--- src/rtl/alu_exec_mem_if.sv ---
// Operand, control and memory signals for the execute/memory slice.
// The master drives operands and control; the slave returns ALU and read data.
interface alu_exec_mem_if;
    logic [1:0]  i_ALUOp;
    logic [2:0]  i_Funct3;
    logic [6:0]  i_Funct7;
    logic [31:0] i_Op1;
    logic [31:0] i_Op2;
    logic        i_MemRead;
    logic        i_MemWrite;
    logic [31:0] i_Wd;
    logic [3:0]  o_ALUControlLines;
    logic [31:0] o_Result;
    logic        o_Zero;
    logic [31:0] o_Rd;

    modport master (
        output i_ALUOp, i_Funct3, i_Funct7, i_Op1, i_Op2,
        output i_MemRead, i_MemWrite, i_Wd,
        input  o_ALUControlLines, o_Result, o_Zero, o_Rd
    );

    modport slave (
        input  i_ALUOp, i_Funct3, i_Funct7, i_Op1, i_Op2,
        input  i_MemRead, i_MemWrite, i_Wd,
        output o_ALUControlLines, o_Result, o_Zero, o_Rd
    );
endinterface

--- src/rtl/alu_exec_mem.sv ---
// RV32I execute/memory slice: ALU-control decode, 32-bit ALU and a
// word-addressed data memory whose address is the ALU result.
module alu_exec_mem #(
    parameter int DM_DEPTH  = 64,
    parameter int WORD_SIZE = 32
) (
    input logic          i_clk,
    input logic          i_rst_n,
    alu_exec_mem_if.slave bus
);
    localparam int AW = (DM_DEPTH > 1) ? $clog2(DM_DEPTH) : 1;

    typedef enum logic [3:0] {
        OP_AND  = 4'b0000,
        OP_OR   = 4'b0001,
        OP_ADD  = 4'b0010,
        OP_XOR  = 4'b0011,
        OP_SLL  = 4'b0100,
        OP_SRL  = 4'b0101,
        OP_SUB  = 4'b0110,
        OP_SLT  = 4'b0111,
        OP_SLTU = 4'b1000,
        OP_SRA  = 4'b1001
    } alu_op_e;

    alu_op_e               w_ctrl;
    logic [WORD_SIZE-1:0]  w_a;
    logic [WORD_SIZE-1:0]  w_b;
    logic [4:0]            w_shamt;
    logic [WORD_SIZE-1:0]  w_result;
    logic                  w_alt;
    logic [AW-1:0]         w_idx;
    logic                  w_in_range;
    logic                  w_unused;
    logic [WORD_SIZE-1:0]  r_mem [DM_DEPTH];

    assign w_alt    = bus.i_Funct7[5];
    assign w_unused = &{1'b0, bus.i_Funct7[6], bus.i_Funct7[4:0]};

    always_comb begin
        w_ctrl = OP_ADD;
        unique case (bus.i_ALUOp)
            2'b00: w_ctrl = OP_ADD;
            2'b01: w_ctrl = OP_SUB;
            default: begin
                unique case (bus.i_Funct3)
                    3'b000: w_ctrl = (bus.i_ALUOp == 2'b10 && w_alt)
                                     ? OP_SUB : OP_ADD;
                    3'b001: w_ctrl = OP_SLL;
                    3'b010: w_ctrl = OP_SLT;
                    3'b011: w_ctrl = OP_SLTU;
                    3'b100: w_ctrl = OP_XOR;
                    3'b101: w_ctrl = w_alt ? OP_SRA : OP_SRL;
                    3'b110: w_ctrl = OP_OR;
                    3'b111: w_ctrl = OP_AND;
                    default: w_ctrl = OP_ADD;
                endcase
            end
        endcase
    end

    assign w_a     = bus.i_Op1;
    assign w_b     = bus.i_Op2;
    assign w_shamt = bus.i_Op2[4:0];

    always_comb begin
        w_result = '0;
        case (w_ctrl)
            OP_AND:  w_result = w_a & w_b;
            OP_OR:   w_result = w_a | w_b;
            OP_ADD:  w_result = w_a + w_b;
            OP_XOR:  w_result = w_a ^ w_b;
            OP_SLL:  w_result = w_a << w_shamt;
            OP_SRL:  w_result = w_a >> w_shamt;
            OP_SUB:  w_result = w_a - w_b;
            OP_SLT:  w_result = {31'd0, $signed(w_a) < $signed(w_b)};
            OP_SLTU: w_result = {31'd0, w_a < w_b};
            OP_SRA:  w_result = $unsigned($signed(w_a) >>> w_shamt);
            default: w_result = '0;
        endcase
    end

    assign bus.o_ALUControlLines = w_ctrl;
    assign bus.o_Result          = w_result;
    assign bus.o_Zero            = (w_result == '0);

    // Byte offset bits [1:0] are ignored; any set bit above the index is out of range.
    assign w_idx      = w_result[AW+1:2];
    assign w_in_range = (w_result[WORD_SIZE-1:AW+2] == '0);

    always_ff @(posedge i_clk or negedge i_rst_n) begin
        if (!i_rst_n) begin
            for (int i = 0; i < DM_DEPTH; i++) begin
                r_mem[i] <= '0;
            end
        end else if (bus.i_MemWrite && w_in_range) begin
            r_mem[w_idx] <= bus.i_Wd;
        end
    end

    assign bus.o_Rd = (bus.i_MemRead && w_in_range) ? r_mem[w_idx] : '0;

endmodule

--- src/flat_wrapper.sv ---
// flat-port wrapper written by rule: the top's interface ports become plain ports
module alu_exec_mem_flat 
#(
    parameter int DM_DEPTH  = 64,
    parameter int WORD_SIZE = 32
)
  (i_clk, i_rst_n, bus_i_ALUOp, bus_i_Funct3, bus_i_Funct7, bus_i_Op1, bus_i_Op2, bus_i_MemRead, bus_i_MemWrite, bus_i_Wd, bus_o_ALUControlLines, bus_o_Result, bus_o_Zero, bus_o_Rd);
  alu_exec_mem_if bus_i ();
  input logic i_clk;
  input logic i_rst_n;
  input wire logic [$bits(bus_i.i_ALUOp)-1:0] bus_i_ALUOp;
  input wire logic [$bits(bus_i.i_Funct3)-1:0] bus_i_Funct3;
  input wire logic [$bits(bus_i.i_Funct7)-1:0] bus_i_Funct7;
  input wire logic [$bits(bus_i.i_Op1)-1:0] bus_i_Op1;
  input wire logic [$bits(bus_i.i_Op2)-1:0] bus_i_Op2;
  input wire logic [$bits(bus_i.i_MemRead)-1:0] bus_i_MemRead;
  input wire logic [$bits(bus_i.i_MemWrite)-1:0] bus_i_MemWrite;
  input wire logic [$bits(bus_i.i_Wd)-1:0] bus_i_Wd;
  output wire logic [$bits(bus_i.o_ALUControlLines)-1:0] bus_o_ALUControlLines;
  output wire logic [$bits(bus_i.o_Result)-1:0] bus_o_Result;
  output wire logic [$bits(bus_i.o_Zero)-1:0] bus_o_Zero;
  output wire logic [$bits(bus_i.o_Rd)-1:0] bus_o_Rd;
  assign bus_i.i_ALUOp = bus_i_ALUOp;
  assign bus_i.i_Funct3 = bus_i_Funct3;
  assign bus_i.i_Funct7 = bus_i_Funct7;
  assign bus_i.i_Op1 = bus_i_Op1;
  assign bus_i.i_Op2 = bus_i_Op2;
  assign bus_i.i_MemRead = bus_i_MemRead;
  assign bus_i.i_MemWrite = bus_i_MemWrite;
  assign bus_i.i_Wd = bus_i_Wd;
  assign bus_o_ALUControlLines = bus_i.o_ALUControlLines;
  assign bus_o_Result = bus_i.o_Result;
  assign bus_o_Zero = bus_i.o_Zero;
  assign bus_o_Rd = bus_i.o_Rd;
  alu_exec_mem #(.DM_DEPTH(DM_DEPTH), .WORD_SIZE(WORD_SIZE)) u_core (.i_clk(i_clk), .i_rst_n(i_rst_n), .bus(bus_i));
endmodule
--- config.mk ---
export PLATFORM = asap7
export DESIGN_NAME = alu_exec_mem_flat
export DESIGN_NICKNAME = d
export VERILOG_FILES = /design/src/rtl/alu_exec_mem_if.sv /design/src/rtl/alu_exec_mem.sv /design/src/flat_wrapper.sv
export SDC_FILE = /design/constraint.sdc
export NUM_CORES = 2
export LEC_CHECK = 0
export BUFFER_PORTS_ARGS = -buffer_cell BUFx4_ASAP7_75t_R
export CAP_MARGIN = 5
export CORE_MARGIN = 2
export CORE_UTILIZATION = 60
export CORNER = TC
export CTS_BUF_LIST = BUFx4_ASAP7_75t_R BUFx8_ASAP7_75t_R
export DETAILED_ROUTE_END_ITERATION = 8
export PLACE_DENSITY_LB_ADDON = 0.05
export SKIP_LAST_GASP = 1
export SLEW_MARGIN = 5
export SYNTH_ARGS = -nofsm -noshare
export SYNTH_HDL_FRONTEND = slang
export SYNTH_SLANG_ARGS = --single-unit
--- constraint.sdc ---
# times in ps, capacitances in fF
create_clock -name i_clk -period 1490 [get_ports i_clk]
set_input_delay 372.5 -clock i_clk [delete_from_list [all_inputs] [get_ports i_clk]]
set_output_delay 372.5 -clock i_clk [all_outputs]
set_load 2 [all_outputs]
* Word level (Yosys, flattened, before mapping) *
Cells that the tools add are included.

cells by class
  shifts and indexed selects = 3
  eq/ne operators = 18
  magnitude comparators = 4
  multiply operators = 0
  muxes and demuxes = 12
  bitwise operators = 4
  reductions and logical operators = 9
  divide/modulo/power cells = 0
  add/subtract/negate cells = 2

operators by type and width
  cell                  number
  $bwmux W2048          1
  $pmux W32 S10         1
  $bmux W32 S6          1
  $demux W32 S6         1
  $mux W32              4
  $lt A32 B32 Y1        2
  $add A32 B32 Y32      1
  $and A32 B32 Y32      1
  $logic_not A32 Y1     1
  $or A32 B32 Y32       1
  $pmux W4 S8           1
  $shl A32 B5 Y32       1
  $shr A32 B5 Y32       1
  $sshr A32 B5 Y32      1
  $sub A32 B32 Y32      1
  $xor A32 B32 Y32      1
  $logic_not A24 Y1     1
  $eq A4 B3 Y1 const B  4
  $eq A3 B3 Y1 const B  4
  $eq A4 B2 Y1 const B  2
  $eq A4 B4 Y1 const B  2
  $pmux W4 S2           1
  $ge A7 B7 Y1 const B  1
  $lt A7 B1 Y1 const B  1
  other kinds (12)      16

word-level totals
  bits in read-only memories = 0
  logic and storage cells = 116
  output and inout port bits = 69
  memory bits (writable) = 0
  latch bits = 0
  memories = 0
  bits of input ports = 112
  register bits after elaboration = 2048

* Logic depth before layout (Yosys ltp) *
  depth after elaboration = 13
  gate-level depth with buffers = 24
  mapped depth without buffers = 19

* Worst setup path after synthesis *
OpenSTA, ideal clock, no wires.

  kind = in2out
  start point = in bus_i_Op2[0]
  end point = out bus_o_Rd[10]
  slack = 59.0 ps
  arrival time = 1058.5 ps
  path buffers = 8
  stages = 23
  cell sequence = BUFx6f -> BUFx12f -> BUFx2 -> BUFx2 -> BUFx2 -> AND2x2 -> FAx1 -> INVx1 -> MAJx2 -> MAJx2 -> XNOR2x2 -> AOI221x1 -> AND4x1 -> INVx1 -> OR3x1 -> BUFx3 -> BUFx2 -> BUFx2 -> OA222x2 -> OA211x2 -> OA211x2 -> OA211x2 -> AOI21x1

between the ends
  longest elaborated chain between the ends = 7
  elaborated cells on any way between the ends = 13

RTL lines
  what                                             RTL line             RTL
  start, declared                                  flat_wrapper.sv:15   input wire logic [$bits(bus_i.i_Op2)-1:0] bus_i_Op2;
  $sub A32 B32 Y32, or another cell as far along   alu_exec_mem.sv:75   OP_SUB: w_result = w_a - w_b;
  $pmux W32 S10 (*)                                alu_exec_mem.sv:68   case (w_ctrl)
  via bus_o_Result[4]                              flat_wrapper.sv:20   output wire logic [$bits(bus_i.o_Result)-1:0] bus_o_Result;
  $not A6 Y7 (implied by the code) (*)             alu_exec_mem.sv:101  assign bus.o_Rd = (bus.i_MemRead && w_in_range) ? r_mem[w_idx] : '0;
  $bmux W32 S6 (*)                                 alu_exec_mem.sv:101
  $mux W32 (implied by the code) (*) (2 in a row)  alu_exec_mem.sv:101
  $mux W32 (*)                                     alu_exec_mem.sv:101
  end, declared                                    flat_wrapper.sv:22   output wire logic [$bits(bus_i.o_Rd)-1:0] bus_o_Rd;

Mark *: on every way through the listed nets, which the timed path passes. The rest lies on a longest branch. The select of a mux whose other input is x is not followed.

* Worst setup path in the final report *
  start point = in bus_i_Op2[0]
  end point = out bus_o_Rd[18]

between the ends
  longest elaborated chain between the ends = 7
  elaborated cells on any way between the ends = 13

RTL lines
  what                                            RTL line
  $sub A32 B32 Y32, or another cell as far along  alu_exec_mem.sv:75
  $pmux W32 S10 (*)                               alu_exec_mem.sv:68
  $not A6 Y7 (implied by the code)                alu_exec_mem.sv:101
  $bmux W32 S6                                    alu_exec_mem.sv:101
  $mux W32 (implied by the code) (2 in a row)     alu_exec_mem.sv:101
  $mux W32 (*)                                    alu_exec_mem.sv:101

Mark *: on every way between the ends. The rest lies on a longest branch, timed or not. The select of a mux whose other input is x is not followed.

==> metrics.yaml <==
run_status:
  status: "finished, violations left"
  violations: "slew limit, setup timing"
worst_setup_path:
  r2r_end: "u_core.r_mem[1543]$_DFFE_PN0P_"
  rr_startpoint: "u_core.r_mem[1543]$_DFFE_PN0P_"
  critical_path_class: "in -> out"
  endpoint_kind: "output port"
  rr_worst_depth: 3
  path_buf_inv: 6
  required_ps: 1118
  crit_fanout: 174
  crit_path_start_kind: "primary input"
  arrival_ps: 1159
  rrSetupSlack_ps: 1359
  critPathSlowestCell: "AO221x1"
  crit_chain: "BUFx4, BUFx24, NAND2x1, OA211x2, OR3x1, AO21x1, AO21x1, AO32x1, OA211x2, INVx3, NOR3x1, BUFx10, BUFx24, AO221x1, OA21x2, BUFx4"
  max_stage_delay_ps: 71
  crit_family: "compound AO/OA/AOI/OAI gates"
sta:
  worst_pin_slew_ps: 387.0
  period_needed_ps: 1532
  fin_setup_tns_ps: -550.7
  maxSlewHeadroom_pct: -20.95
  drv_slew: 252
  layout_setup_ws_ps: -41.68
  holdWs_ps: 69.50
  min_period_over_period_pct: 102.8
  setup_violations: 29
  finalClockSkew_ps: 0
  fmax_mhz: 652.9
  finalHoldViolCount: 0
  rsz0062_at_grt: "yes"
grt:
  grt_pass1_vias: 122900
  grt.overflow.total: 0
  m3_usage_pct: 38.47
  grt_use_m2_pct: 43.57
  grt_pass1_wl_mm: 80.29
  grt-busiest-layer: "M2"
  grt_use_m4_pct: 7.608
  grtUsageTotal_pct: 19.08
  grt_start_max_net_pins: 193
cts:
  holdBufCountCts: 0
  clock_path_buffers: 4
  cts_root_buffer: "BUFx8"
  clkLatencyLatePin_ps: 139
  cts_made_buffers: 240
  cts.sinks: 2048
  htreeDepth: 4
  cts_tree: "built"
  clk_pin_slew_worst_paths_ps: 15
layout:
  drive_gt1_share_pct: 30.33
  final_nets: 14340
  antenna_cells: 0
  fin_cells: 14990
  reg_top3: "u_core.r_mem (2048)"
  regMostFlops: "u_core.r_mem"
  largest_reg_flops: 2048
  area_growth_pct: 6.774
place:
  post-place-ws_ps: -15.66
  io_buffers: 174
  post-place-cells: 14550
  gp_congestion: 0.6636
  dpl.hpwl_mm: 33.06
worst_hold_path:
  min_from: "u_core.r_mem[1740]$_DFFE_PN0P_"
  hp-class: "reg -> reg"
  min_to: "u_core.r_mem[1740]$_DFFE_PN0P_"
  holdPathStages: 2
power:
  irDropWorstVdd_mv: 1.196
  p_per_area_nw_per_um2: 1525
  p_leak_nw: 1493
drt:
  wl_per_cell_um: 3.804
  dr.pass1.iters: 6
  drc_errors: 0
  wirelength_mm: 57.02
  via_per_inst: 9.656
  ant_nets: 0
  via_count: 144700
  first_iter_violations: 5479
die:
  die_area_um2: 3385
  die_w_um: 58.18
  num_io_pins: 181
  fp.dieH_um: 58.18
  num_rows: 200
  coreArea_um2: 2922
  start_util_pct: 60.28
flow_run:
  cap_violations: 0
synth:
  yosysUniqueCellTypes: 49
  ys_ff_latch: 2048
  syn_inst: 12850
  syn_area_per_cell_um2: 0.1371
  yosysSeqAreaShare_pct: 44.08
  synth_area_um2: 1761
  yosysWarnings: 1
## tightest hold or removal path, stage by stage, from the launching register on
cell and delay, ps:
DFFASRHQNx1 53, INVx1 10, AO21x1 21
## placed cells by master, fill, tap and decap left out, types with 14 or more instances in the layout
cell type / n
NAND2x1: 155
AO22x1: 25
OR3x1: 96
OA211x2: 541
BUFx24: 16
BUFx10: 28
INVx1: 2160
XOR2x2: 32
TIEHIx1: 2048
AO221x1: 50
OAI21x1: 36
XNOR2x2: 40
AND3x1: 67
OAI22x1: 55
DFFASRHQNx1: 2048
AND2x2: 174
OA222x2: 268
OR4x1: 64
BUFx8: 293
MAJx2: 48
AO32x1: 63
BUFx4: 266
AOI221x1: 15
OR2x2: 239
AOI21x1: 68
BUFx6f: 110
AO211x2: 14
INVx2: 18
AND4x1: 2051
OA21x2: 198
AO21x1: 859
NOR2x1: 81
OR4x2: 59
AOI211x1: 26
AO21x2: 1411
BUFx3: 255
OA22x2: 278
## final cells by class
type / count / area, um2
Timing Repair Buffer: 601 / 72.59
Clock buffer: 384 / 60.55
Tap cell: 602 / 17.55
Tie cell: 2048 / 89.58
Clock inverter: 19 / 1.575
Sequential cell: 2048 / 776.4
Multi-Input combinational cell: 7116 / 767.2
Inverter: 2171 / 95.19
Fill cell: 15210 / 1041
## report_power, final
part           internal [mW]  switching (mW)  total, mW
logic                  0.151           0.475      0.627
registers              0.872      0.00000319      0.872
clock network          0.772           0.595       1.37
total                   1.80            1.07       2.87
## synth_stat cells, drive strengths merged
master	count	area [um2]
XNOR2	41	6.590
NOR2	83	7.319
OAI22	55	8.019
NAND3	13	2.085
OA21	198	20.21
AO32	63	7.348
OA211	541	63.10
AOI221	15	3.062
XOR2	32	5.132
AO221	50	7.290
AND2	174	15.22
AO31	10	2.333
AND4	2052	209.4
OA22	278	40.53
OR3	98	8.573
AO21	2270	219.2
OA222	268	46.89
INV	2171	94.99
OAI21	36	4.199
OA31	6	1.312
AND5	7	0.8165
OR2	239	20.91
DFFASRHQN	2048	776.4
FA	3	0.6124
OA33	9	1.312
NAND2	163	14.26
AOI21	68	7.932
AOI22	12	1.750
AND3	68	5.949
BUF	1514	123.6
OR5	8	0.9477
AOI211	26	4.549
MAJ	48	6.299
AO22	25	3.281
NOR3	15	2.406
OR4	123	13.41
AO222	5	0.8748
AO211	14	3.266
TIEHI	1	0.04374
## layer usage
layer / share of wire (%) / wire (um)
M2: 28 / 15850
M3: 48 / 27480
M4: 20 / 11490
M5: 3.7 / 2129
M6: 0.10 / 59
M7: 0.014 / 8
## kinds of logic after synthesis
| family | count (synthesis) | share of synthesized area (%) |
|---|---|---|
| xor+xnor | 73 | 0.6655 |
| other cells | 1 | 0.002483 |
| simple gates | 3043 | 17.11 |
| fa+ha+maj | 51 | 0.3924 |
| compound gates | 3949 | 25.35 |
| buf+inv | 3685 | 12.41 |
| flops | 2048 | 44.08 |
## worst max path at each step
stage,to,from,depth (start not counted)
final,bus_o_Rd[18],bus_i_Op2[0],16
after global routing,bus_o_Rd[18],bus_i_Funct3[2],15
after CTS,bus_o_Rd[0],bus_i_Op1[0],21
after detailed placement,bus_o_Rd[0],bus_i_Op2[0],18
after global placement,bus_o_Rd[0],bus_i_Op2[0],18
after floorplan,bus_o_Rd[10],bus_i_Op2[0],23
## per-stage QoR
step / cell area (um2) / power, mW / utilization (%)
2_1_floorplan: 1851 / 1.315 / -
3_5_place_dp: 1808 / 1.485 / 61.88
4_1_cts: 1871 / 2.819 / 64.02
6_report: 1881 / 2.867 / 64.36
3_3_place_gp: 1808 / 1.483 / 61.88
5_1_grt: 1881 / 2.922 / 64.36
## repair_timing
action | CTS | global route
pin swaps | 0 | 22
resized for setup | 2 | 40
cloned | 0 | 5
setup buffers | 3 | 16
hold endpoints to repair | 0 | 0
endpoints found under the setup margin | 13 | 32
(Power assumes the default switching activity.)
